$ cat config.mk
export PLATFORM = ihp-sg13g2
export DESIGN_NAME = vending_machine_n
export DESIGN_NICKNAME = d
export VERILOG_FILES = /design/src/rtl/vending_machine_n.sv
export SDC_FILE = /design/constraint.sdc
export NUM_CORES = 1
export LEC_CHECK = 0
export BUFFER_PORTS_ARGS = -buffer_cell sg13g2_buf_4
export CAP_MARGIN = 15
export CORE_ASPECT_RATIO = 0.75
export CORE_MARGIN = 20
export CORE_UTILIZATION = 39
export CTS_BUF_LIST = sg13g2_buf_16
export DETAILED_ROUTE_END_ITERATION = 10
export HOLD_SLACK_MARGIN = 0.02
export PLACE_DENSITY = 0.63
export SYNTH_ARGS = -nofsm -noshare
export SYNTH_HDL_FRONTEND = slang
export SYNTH_SLANG_ARGS = --single-unit
export TNS_END_PERCENT = 5
$ cat constraint.sdc
create_clock -name clk -period 2.83 [get_ports clk]
set_clock_uncertainty 0.1 [all_clocks]
set_input_delay 0.1415 -clock clk [delete_from_list [all_inputs] [get_ports clk]]
set_output_delay 0.1415 -clock clk [all_outputs]
set_load 0.02 [all_outputs]
$ cat src/rtl/vending_machine_n.sv
// Parameterised N-item vending machine: coin credit, vend handshake and greedy change return.
// Define VM_STOCK_EN to build per-item stock counters with restock; otherwise stock is unlimited.
module vending_machine_n #(
    parameter int NUM_ITEMS  = 4,
    parameter int NUM_COINS  = 4,
    parameter int CREDIT_W   = 7,
    parameter int MAX_CREDIT = 99,
    parameter logic [NUM_ITEMS*CREDIT_W-1:0] ITEM_PRICE = {7'd11, 7'd8, 7'd5, 7'd4},
    parameter logic [NUM_COINS*CREDIT_W-1:0] COIN_VALUE = {7'd50, 7'd10, 7'd5, 7'd1},
    parameter int STOCK_W    = 4,
    parameter int STOCK_INIT = 2
) (
    input  logic                         clk,
    input  logic                         reset,
    input  logic [NUM_COINS-1:0]         coin_in,
    input  logic [NUM_ITEMS-1:0]         buy,
    input  logic                         refund,
    input  logic                         restock,
    output logic                         dispense_valid,
    output logic [$clog2(NUM_ITEMS)-1:0] dispense_item,
    input  logic                         dispense_ready,
    output logic                         change_valid,
    output logic [$clog2(NUM_COINS)-1:0] change_coin,
    input  logic                         change_ready,
    output logic [CREDIT_W-1:0]          credit,
    output logic [NUM_ITEMS-1:0]         avail,
    output logic [NUM_ITEMS-1:0]         sold_out,
    output logic                         busy,
    output logic                         buy_ok,
    output logic                         buy_fail,
    output logic                         coin_reject
);

    localparam int IW = $clog2(NUM_ITEMS);
    localparam int CW = $clog2(NUM_COINS);
    localparam logic [CREDIT_W:0] MAX_SUM = (CREDIT_W+1)'(MAX_CREDIT);

    typedef enum logic [1:0] {
        IDLE,
        VEND,
        CHANGE
    } state_e;

    state_e              state_q, state_d;
    logic [CREDIT_W-1:0] credit_q, credit_d;
    logic [IW-1:0]       item_q, item_d;
    logic                buy_ok_q, buy_ok_d;
    logic                buy_fail_q, buy_fail_d;
    logic                coin_reject_q, coin_reject_d;

    logic [IW-1:0]       sel_item;
    logic [CREDIT_W-1:0] sel_price;
    logic [CREDIT_W-1:0] coin_val;
    logic [CREDIT_W:0]   coin_sum;
    logic                coin_ok;
    logic [CW-1:0]       chg_idx;
    logic [CREDIT_W-1:0] chg_val;
    logic [NUM_ITEMS-1:0] stock_nz;

    function automatic logic [CREDIT_W-1:0] price_of(input int i);
        return ITEM_PRICE[i*CREDIT_W +: CREDIT_W];
    endfunction

    function automatic logic [CREDIT_W-1:0] coin_of(input int i);
        return COIN_VALUE[i*CREDIT_W +: CREDIT_W];
    endfunction

    // Descending scan so the lowest set buy bit is the one left standing.
    always_comb begin
        sel_item = '0;
        for (int i = NUM_ITEMS - 1; i >= 0; i--) begin
            if (buy[i]) sel_item = IW'(i);
        end
    end

    assign sel_price = price_of(int'(sel_item));

    always_comb begin
        coin_val = '0;
        for (int i = 0; i < NUM_COINS; i++) begin
            if (coin_in[i]) coin_val = coin_of(i);
        end
    end

    assign coin_sum = {1'b0, credit_q} + {1'b0, coin_val};
    assign coin_ok  = (state_q == IDLE) && !refund && $onehot(coin_in) && (coin_sum <= MAX_SUM);

    // Coin values ascend, so the last one that fits is the largest coin not exceeding credit.
    always_comb begin
        chg_idx = '0;
        for (int i = 0; i < NUM_COINS; i++) begin
            if (coin_of(i) <= credit_q) chg_idx = CW'(i);
        end
    end

    assign chg_val = coin_of(int'(chg_idx));

`ifdef VM_STOCK_EN
    localparam logic [STOCK_W-1:0] STOCK_RELOAD = STOCK_W'(STOCK_INIT);

    logic [NUM_ITEMS-1:0][STOCK_W-1:0] stock_q, stock_d;

    // Restock is applied last so it overrides a decrement landing on the same edge.
    always_comb begin
        stock_d = stock_q;
        if (state_q == VEND && dispense_ready) begin
            stock_d[item_q] = stock_q[item_q] - STOCK_W'(1);
        end
        if (restock) begin
            for (int i = 0; i < NUM_ITEMS; i++) stock_d[i] = STOCK_RELOAD;
        end
    end

    always_ff @(posedge clk or posedge reset) begin
        if (reset) begin
            for (int i = 0; i < NUM_ITEMS; i++) stock_q[i] <= STOCK_RELOAD;
        end else begin
            stock_q <= stock_d;
        end
    end

    always_comb begin
        for (int i = 0; i < NUM_ITEMS; i++) begin
            stock_nz[i] = (stock_q[i] != '0);
            sold_out[i] = (stock_q[i] == '0);
        end
    end
`else
    logic unused_restock;

    assign unused_restock = restock;
    assign stock_nz       = '1;
    assign sold_out       = '0;
`endif

    always_comb begin
        for (int i = 0; i < NUM_ITEMS; i++) begin
            avail[i] = (state_q == IDLE) && (credit_q >= price_of(i)) && stock_nz[i];
        end
    end

    // A coin is accepted independently of the buy outcome; only a successful buy debits credit.
    always_comb begin
        state_d       = state_q;
        credit_d      = credit_q;
        item_d        = item_q;
        buy_ok_d      = 1'b0;
        buy_fail_d    = 1'b0;
        coin_reject_d = (coin_in != '0) && !coin_ok;

        unique case (state_q)
            IDLE: begin
                if (coin_ok) credit_d = credit_q + coin_val;
                if (refund) begin
                    if (credit_q != '0) state_d = CHANGE;
                end else if (buy != '0) begin
                    if (credit_q >= sel_price && stock_nz[sel_item]) begin
                        buy_ok_d = 1'b1;
                        item_d   = sel_item;
                        state_d  = VEND;
                        credit_d = credit_q - sel_price + (coin_ok ? coin_val : '0);
                    end else begin
                        buy_fail_d = 1'b1;
                    end
                end
            end
            VEND: begin
                if (dispense_ready) state_d = IDLE;
            end
            CHANGE: begin
                if (change_ready) begin
                    credit_d = credit_q - chg_val;
                    if (credit_q == chg_val) state_d = IDLE;
                end
            end
            default: state_d = IDLE;
        endcase
    end

    always_ff @(posedge clk or posedge reset) begin
        if (reset) begin
            state_q       <= IDLE;
            credit_q      <= '0;
            item_q        <= '0;
            buy_ok_q      <= 1'b0;
            buy_fail_q    <= 1'b0;
            coin_reject_q <= 1'b0;
        end else begin
            state_q       <= state_d;
            credit_q      <= credit_d;
            item_q        <= item_d;
            buy_ok_q      <= buy_ok_d;
            buy_fail_q    <= buy_fail_d;
            coin_reject_q <= coin_reject_d;
        end
    end

    assign dispense_valid = (state_q == VEND);
    assign dispense_item  = item_q;
    assign change_valid   = (state_q == CHANGE);
    assign change_coin    = change_valid ? chg_idx : '0;
    assign credit         = credit_q;
    assign busy           = (state_q != IDLE);
    assign buy_ok         = buy_ok_q;
    assign buy_fail       = buy_fail_q;
    assign coin_reject    = coin_reject_q;

endmodule

==> impl_metrics.json, run 1 <==
{
  "hpwl_mm": 9.54,
  "syn2layout_area_growth_pct": 15.3,
  "dieArea_sq_um": 21400,
  "io_pins": 39,
  "stdcell_count": 451,
  "start_util": 0.413,
  "num_vias": 2967,
  "antenna_found_initial": 0,
  "wl_per_cell_microns": 25.1,
  "timing.final.hold_violations": 0,
  "arrival_ps": 2580,
  "end_kind": "flop",
  "hold_buffers": 0,
  "grt_pass1_vias": 2826,
  "p_per_area_nw_per_um2": 413,
  "post-route-period-util": 0.953,
  "seq_power_share": 0.223,
  "rsz0062_at_grt": "true",
  "dp_cells": 444,
  "ys_ff_latch": 14,
  "std_cell_rows": 23,
  "syn_area_sq_um": 4370,
  "routed_wl_mm": 11.3,
  "worstSetupStartpointType": "flop",
  "finalMaxSlewViolations": 0,
  "reg2reg_from": "credit[1]$_DFFE_PP0P_",
  "antenna_left": 0,
  "cts.sinks": 14,
  "grt_pass1_wl_mm": 17.4,
  "drive_above_1_share": 0.118,
  "setup_viol": 0,
  "synth_top_area_cell": "dfrbpq_1",
  "drc": 0,
  "finalCriticalPeriod_ps": 2700,
  "grt_use_total": 0.0685,
  "clkPwrFrac": 0.099,
  "syn_area_per_cell_sq_um": 11.0,
  "grt-ovfl-total": 0,
  "wl_metal2_mm": 5.23,
  "power.switching_w": 0.000966,
  "drtPass1Iterations": 4,
  "clockRootBuffer": "buf_16",
  "maxSlewHeadroom": 0.851,
  "core_sq_um": 10600,
  "combPwrFrac": 0.678,
  "nets": 467,
  "synthFlopType": "dfrbpq_1",
  "outcome": "completed",
  "max_slew.worst_pin.slew_ps": 373,
  "swShare": 0.464,
  "clock_path_buffers": 2,
  "ys_warn_count": 1,
  "drt_iter0_drc": 194,
  "htreeDepth": 1,
  "gp_congestion": 0.500,
  "ir_worst_vdd_mv": 6.35,
  "fmax_mhz": 371,
  "tritoncts": "done",
  "p_int_w": 0.00112,
  "min_from": "refund",
  "via_per_inst": 6.58,
  "yosysSeqAreaShare": 0.157,
  "hold_class": "in2reg",
  "leakage_nw": 371,
  "dp_slack_ps": -6.90,
  "cp_max_fo": 7,
  "clock_latency_ps": 120,
  "synth_cells": 399,
  "yosys.cell_types.count": 34,
  "die_h_microns": 132,
  "n_tap_cell": 0,
  "diodes": 0,
  "setup_ws_ps": 132,
  "worstSetupPathType": "reg2reg",
  "drv_fanout": 0,
  "cts_buffers": 3,
  "grt_max_degree": 9,
  "wl_metal3_mm": 5.66,
  "die_w_microns": 162,
  "clk_pin_slew_ps": 20,
  "worstPathRequired_ps": 2710,
  "portBuffers": 33,
  "synth.area.top_cells": "dfrbpq_1, o21ai_1, nor2_1, nand2_1, a21oi_1",
  "wl_metal4_microns": 436,
  "maxCapViolCount": 0,
  "netlist.area_leader.share": 0.157,
  "crit_start": "credit[1]$_DFFE_PP0P_"
}
## power groups by stage
stage          sequential, W  combinational, W  clock, W
6_report            0.000464           0.00141  0.000207
2_1_floorplan       0.000440          0.000949         0
3_3_place_gp        0.000459           0.00135         0
5_1_grt             0.000472           0.00153  0.000213
3_5_place_dp        0.000458           0.00137         0
4_1_cts             0.000458           0.00137  0.000208
## layer usage
| layer | global-route usage | up-vias | share of wire |
|---|---|---|---|
| Metal1 | - | 1510 | - |
| Metal2 | 0.152 | 1351 | 0.46 |
| Metal3 | 0.124 | 103 | 0.50 |
| Metal4 | 0 | 3 | 0.038 |
| Metal5 | 0 | - | 0.0012 |
## area by class of cell
class                           instances  area (sq um)
Sequential cell                        14           689
Multi-Input combinational cell        326          3200
Fill cell                             663          5560
Inverter                               20           109
Clock buffer                            3           136
Timing Repair Buffer                   84           882
Tie cell                                4          29.0
## state kept, by name (all words and copies together), names as in the netlist
signal,cells
credit,7
dispense_item,2
state_q,2
buy_fail,1
buy_ok,1
coin_reject,1
## worst max-delay path: stages, from the launching register on
cell and delay (ps):
dfrbpq_2 250, buf_1 130, inv_1 70, a21o_1 130, a21o_1 120, a221oi_1 170
a221oi_1 140, a221oi_1 220, buf_2 160, mux2_2 220, or2_2 160, a221oi_1 150
o21ai_1 100, buf_1 80, buf_1 70, nand2_1 50, mux2_1 160, a22oi_1 90
## synthesized netlist by cell type (10+ instances only)
master    number
a21o_1        12
a21oi_1       29
a221oi_1      17
a22oi_1       16
and2_1        10
buf_1         23
dfrbpq_1      14
inv_1         20
nand2_1       43
nand2b_1      13
nand3_1       17
nor2_1        47
nor2b_1       11
nor3_1        12
nor4_1        11
o21ai_1       44
## kinds of logic after synthesis
kind of cell	count (synthesis)	synth area share
buf+inv	58	0.112
compound gates	118	0.282
xor+xnor	11	0.0365
simple gates	189	0.373
other cells	1	0.00166
mux	8	0.0382
flops	14	0.157
## placed cells by master, fill, tap and decap left out, types with 2 or more instances in the layout
cell type  instances
nand2b_1          13
inv_1             20
buf_1             44
xnor2_1            9
nand2_1           42
dfrbpq_1          12
or2_1              6
mux2_1             6
nand3b_1           6
buf_2              5
a22oi_1           16
nand2_2            3
a221oi_1          17
tielo              4
nor3_1            12
a21o_1            12
dfrbpq_2           2
nor2_1            47
nand3_1           17
nor4_1            11
xor2_1             2
and3_1             5
buf_4             34
nor2_2             2
nor2b_1           11
buf_16             3
a21oi_1           29
and2_1            10
o21ai_1           44
## worst paths after layout
kind,end,depth (start not counted),slack (ps)
min in group asynchronous,dispense_item[0]$_DFFE_PP0P_,2,270
max in group asynchronous,coin_reject$_DFF_PP0_,3,2060
max reg2reg,credit[6]$_DFFE_PP0P_,17,130
max,credit[6]$_DFFE_PP0P_,17,130
min reg2reg,dispense_item[0]$_DFFE_PP0P_,2,190
min,state_q[1]$_DFFE_PP0P_,3,100
## metrics by stage
stage               power (W)  instance area, sq um  utilization  hold WS [ps]  setup TNS (ps)
finish                0.00208                  5040        0.476          98.9               0
floorplan             0.00139                  4400            -           140               0
detailed placement    0.00183                  4840        0.457           180           -6.90
global route          0.00222                  5040        0.476           109           -31.1
global placement      0.00181                  4840        0.457           179               0
CTS                   0.00204                  4990        0.471           101               0
## repair_timing
action                                  CTS  global route
gates resized for setup                   0             9
endpoints found under the setup margin    1             4
setup buffers                             1             3
pin swaps                                 1             8
Power figures use the tool's default switching activity.
==> inputs of run 2 (changes only) <==
Settings changed: CORE_ASPECT_RATIO 0.75 to 1.2.
==> impl_metrics.json, run 2 (synthesis results as in run 1) <==
{
  "outcome": "completed",
  "die_w_microns": 137,
  "timing.final.hold_violations": 0,
  "core_sq_um": 10600,
  "tritoncts": "done",
  "rsz0062_at_grt": "false",
  "rr_worst_depth": 17,
  "drc": 0,
  "die_h_microns": 156,
  "diodes": 0,
  "finalMaxSlewViolations": 0,
  "worstSetupPathType": "reg2reg",
  "mostFrequentLayoutCell": "nor2_1",
  "hold_class": "in2reg",
  "p_per_area_nw_per_um2": 410,
  "grt_use_total": 0.0720,
  "antenna_found_initial": 0,
  "drtPass1Iterations": 4,
  "fin_util": 0.479,
  "wl_per_cell_microns": 25.0,
  "routed_wl_mm": 11.3,
  "hold_path_depth": 3,
  "drv_fanout": 0,
  "worstPathRequired_ps": 2720,
  "end_kind": "flop",
  "num_vias": 2989,
  "cp_max_fo": 8,
  "largest_reg_flops": 7,
  "htreeDepth": 1,
  "cts.sinks": 14,
  "cts_buffers": 3,
  "clock_path_buffers": 2,
  "crit_end": "credit[5]$_DFFE_PP0P_",
  "whs_ps": 104,
  "crit_start": "credit[2]$_DFFE_PP0P_",
  "grt_pass1_wl_mm": 17.8,
  "clock_latency_ps": 120,
  "r2r_slack_ps": 160,
  "dieArea_sq_um": 21300,
  "worstSetupStartpointType": "flop",
  "hpwl_mm": 9.40,
  "final_cell_mix": "nor2_1, buf_1, o21ai_1, nand2_1, buf_4",
  "grt_pass1_vias": 2832,
  "worstReg2RegEnd": "credit[5]$_DFFE_PP0P_",
  "n_tap_cell": 0,
  "fillers": 691,
  "syn2layout_area_growth_pct": 15.8,
  "io_pins": 39,
  "wl_metal4_microns": 783,
  "post-route-period-util": 0.943,
  "grt_max_degree": 9,
  "final_area_sq_um": 5060,
  "portBuffers": 33,
  "clk_pin_slew_ps": 20,
  "ir_worst_vdd_mv": 4.24,
  "dp_cells": 447,
  "finalCriticalPeriod_ps": 2670,
  "start_util": 0.414,
  "maxCapViolCount": 0,
  "via_per_inst": 6.61,
  "maxSlewHeadroom": 0.856,
  "wl_metal3_mm": 4.69,
  "grt-ovfl-total": 0,
  "setup_tns_ps": 0,
  "drive_above_1_share": 0.115,
  "std_cell_rows": 29,
  "gp_congestion": 0.491,
  "max_slew.worst_pin.slew_ps": 361,
  "wl_metal2_mm": 5.83,
  "placed_cell_area_sq_um": 4900,
  "clockRootBuffer": "buf_16",
  "leakage_nw": 364,
  "drt_iter0_drc": 210,
  "reg2reg_from": "credit[2]$_DFFE_PP0P_",
  "antenna_left": 0,
  "arrival_ps": 2560,
  "stdcell_count": 452,
  "nets": 468,
  "fmax_mhz": 375,
  "setup_viol": 0
}
## run 2: cell types whose count changed in the layout (fill, tap and decap cells not counted)
cell | previous run | this run
dfrbpq_1 | 12 | 13
buf_8 | 1 | 2
dfrbpq_2 | 2 | 1
nand2_1 | 42 | 43
nor4_2 | 0 | 1
buf_1 | 44 | 45
buf_4 | 34 | 33
nor4_1 | 11 | 10
nand2_2 | 3 | 2
## run 2: what timing repair did
item | 4_1_cts | 5_1_grt
hold buffers | 0 | 0
endpoints found under the setup margin | 0 | 5
setup buffers | 0 | 2
resized for setup | 0 | 4
## run 2: how the worst min path moves through the flow
stage,from,endpoint
after global placement,dispense_item[0]$_DFFE_PP0P_,dispense_item[0]$_DFFE_PP0P_
final,refund,state_q[1]$_DFFE_PP0P_
after global routing,refund,state_q[1]$_DFFE_PP0P_
after detailed placement,dispense_item[0]$_DFFE_PP0P_,dispense_item[0]$_DFFE_PP0P_
after floorplan,refund,state_q[1]$_DFFE_PP0P_
after CTS,refund,state_q[1]$_DFFE_PP0P_
## run 2: layer usage
| metal | GRT usage | part of all wire | up-vias |
|---|---|---|---|
| Metal1 | - | - | 1508 |
| Metal2 | 0.191 | 0.52 | 1371 |
| Metal3 | 0.105 | 0.42 | 110 |
| Metal4 | 0.00131 | 0.069 | 0 |
| Metal5 | 0 | 0 | - |
## run 2: cell type report
type                    count  area, sq um  area share
tie cells                   4         29.0     0.00573
multi-input cells         326         3200       0.633
inverters                  20          109      0.0215
clock buffers               3          136      0.0269
flip-flops and latches     14          688       0.136
repair buffers             85          898       0.177
## run 2: power breakdown
group	internal (W)	total [W]	switching, W
registers	0.000382	0.000460	0.0000785
clock network	0.000154	0.000209	0.0000547
logic	0.000580	0.00141	0.000826
## run 2: critical path, stage by stage (launching register included)
cell and delay (ps):
dfrbpq_1 260, buf_1 110, nand3_1 70, buf_1 100, nor2_1 40, a221oi_1 230
and3_1 200, nor2_1 50, a221oi_1 190, buf_8 130, mux2_2 200, or2_2 160
a221oi_1 150, o21ai_1 120, a221oi_1 150, buf_2 120, a21o_1 100, a22oi_1 60
## run 2: stage by stage
stage	worst slack [ps]	power (W)
global route	12.0	0.00223
CTS	98.3	0.00206
global placement	181	0.00182
detailed placement	109	0.00184
finish	161	0.00207
floorplan	327	0.00139
==> inputs of run 3 (changes only) <==
--- a/config.mk
+++ b/config.mk
@@ -15,2 +15,3 @@
 export HOLD_SLACK_MARGIN = 0.02
+export MAX_ROUTING_LAYER = Metal4
 export PLACE_DENSITY = 0.63
==> constraint.sdc (replaced) <==
create_clock -name clk -period 2.83 [get_ports clk]
set_clock_uncertainty 0.1 [all_clocks]
set_input_delay 0.283 -clock clk [delete_from_list [all_inputs] [get_ports clk]]
set_output_delay 0.283 -clock clk [all_outputs]
set_load 0.02 [all_outputs]
==> impl_metrics.json, run 3 (synthesis results as in run 1) <==
{
  "core_sq_um": 10600,
  "dieArea_sq_um": 21300,
  "wl_metal4_microns": 518,
  "routed_wl_mm": 11.4,
  "finalCriticalPeriod_ps": 2700,
  "outcome": "completed",
  "die_h_microns": 156,
  "multi_input_area_sq_um": 3190,
  "antenna_left": 0,
  "worstReg2RegEnd": "credit[5]$_DFFE_PP0P_",
  "grt_pass1_wl_mm": 17.6,
  "arrival_ps": 2590,
  "maxSlewHeadroom": 0.856,
  "portBuffers": 33,
  "fillers": 698,
  "grt_max_degree": 9,
  "rsz0062_at_grt": "true",
  "leakage_nw": 356,
  "clockRootBuffer": "buf_16",
  "clock_latency_ps": 120,
  "finalMaxSlewViolations": 0,
  "grt_use_total": 0.0995,
  "gp_congestion": 0.604,
  "min_from": "dispense_item[0]$_DFFE_PP0P_",
  "hold_buffers": 0,
  "largest_reg_flops": 7,
  "ir_worst_vdd_mv": 7.53,
  "std_cell_rows": 29,
  "drive_above_1_share": 0.117,
  "r2r_slack_ps": 140,
  "antenna_found_initial": 0,
  "maxCapViolCount": 0,
  "io_pins": 39,
  "n_tap_cell": 0,
  "post-route-period-util": 0.953,
  "wl_metal2_mm": 5.97,
  "cts_buffers": 3,
  "drv_fanout": 0,
  "grt-ovfl-total": 0,
  "drc": 0,
  "end_kind": "flop",
  "num_vias": 3053,
  "min_to": "dispense_item[0]$_DFFE_PP0P_",
  "timing.final.hold_violations": 0,
  "drtPass1Iterations": 4,
  "drt_iter0_drc": 251,
  "setup_viol": 0,
  "reg2reg_from": "credit[1]$_DFFE_PP0P_",
  "clk_pin_slew_ps": 20,
  "layout.area.seq_sq_um": 691,
  "syn2layout_area_growth_pct": 18.1,
  "setup_tns_ps": 0,
  "via_per_inst": 6.61,
  "start_util": 0.414,
  "fmax_mhz": 371,
  "tritoncts": "done",
  "diodes": 0,
  "hold_class": "reg2reg",
  "cpPeakStageDelay_ps": 260,
  "clock_path_buffers": 2,
  "p_per_area_nw_per_um2": 411,
  "hold_path_depth": 2,
  "rr_worst_depth": 15,
  "crit_chain": "buf_4, buf_1, nand3b_1, o21ai_1, buf_1, buf_1, or3_1, a221oi_1, a221oi_1, buf_8, mux2_2, or2_2, a221oi_1, o21ai_1, a221oi_1, a21o_1, a22oi_1",
  "wl_metal3_mm": 4.87,
  "whs_ps": 186,
  "final_cell_mix": "buf_1, nor2_1, o21ai_1, nand2_1, buf_4",
  "cts.sinks": 14,
  "max_slew.worst_pin.slew_ps": 361,
  "worstSetupStartpointType": "input port",
  "cpMostUsedCell": "a221oi_1",
  "critPathSlowestCell": "a221oi_1",
  "worstSetupPathType": "in2reg",
  "grt_pass1_vias": 2813,
  "worstPathRequired_ps": 2720,
  "mostFrequentLayoutCell": "buf_1",
  "htreeDepth": 1,
  "maxUsedRoutingLayer": "Metal4",
  "hpwl_mm": 9.37,
  "nets": 478,
  "wl_per_cell_microns": 24.6,
  "cp_max_fo": 7,
  "die_w_microns": 137
}
==> run 3: cell types whose count changed in the layout (fill, tap and decap cells not counted), moves of 2 or more <==
| cell | change |
|---|---|
| buf_8 | +2 |
| buf_1 | +10 |
| buf_2 | -3 |
| dfrbpq_2 | +2 |
| dfrbpq_1 | -2 |
==> run 3: worst max-delay path, delay by kind of cell <==
kind | cells | cell delay [ps]
AOI/OAI and AO/OA | 8 | 1180
muxes | 1 | 180
and+or+nand+nor | 3 | 390
buffers and inverters | 5 | 550
==> run 3: how the worst max path moves through the flow <==
stage	startpoint	endpoint	slack, ps	depth (start not counted)
after global placement	coin_in[3]	credit[5]$_DFFE_PP0P_	4	16
after floorplan	coin_in[3]	credit[5]$_DFFE_PP0P_	290	16
after global routing	coin_in[2]	credit[5]$_DFFE_PP0P_	-40	17
after detailed placement	coin_in[3]	credit[5]$_DFFE_PP0P_	-70	16
after CTS	credit[1]$_DFFE_PP0P_	credit[5]$_DFFE_PP0P_	40	16
final	coin_in[2]	credit[5]$_DFFE_PP0P_	130	17
==> run 3: metrics by stage <==
| stage | std cells | power, W | area [sq um] | worst slack (ps) | utilization |
|---|---|---|---|---|---|
| 3_5_place_dp | 448 | 0.00186 | 4920 | -72.8 | 0.465 |
| 4_1_cts | 451 | 0.00207 | 5050 | 44.7 | 0.478 |
| 3_3_place_gp | 448 | 0.00184 | 4920 | 3.95 | 0.465 |
| 2_1_floorplan | 402 | 0.00139 | 4400 | 293 | - |
| 5_1_grt | 462 | 0.00228 | 5170 | -41.2 | 0.488 |
| 6_report | 462 | 0.00212 | 5170 | 133 | 0.488 |
==> run 3: where the power goes <==
group          switching, W  internal (W)
combinational      0.000839      0.000608
clock             0.0000543      0.000154
sequential        0.0000823      0.000384
total              0.000976       0.00115
==> run 3: per-layer routing <==
layer | vias up | global-route usage
Metal5 | - | -
Metal4 | 0 | 0
Metal3 | 116 | 0.110
Metal2 | 1415 | 0.186
Metal1 | 1522 | -
==> run 3: what timing repair did <==
item,CTS,global route
setup buffers,0,11
gates resized for setup,0,8
setup endpoints to repair,0,5
==> run 3: layout make-up <==
| type | instances | area share |
|---|---|---|
| Inverter | 20 | 0.0214 |
| Multi-Input combinational cell | 326 | 0.618 |
| Tie cell | 4 | 0.00562 |
| Sequential cell | 14 | 0.134 |
| Clock buffer | 3 | 0.0263 |
| Timing Repair Buffer | 95 | 0.195 |
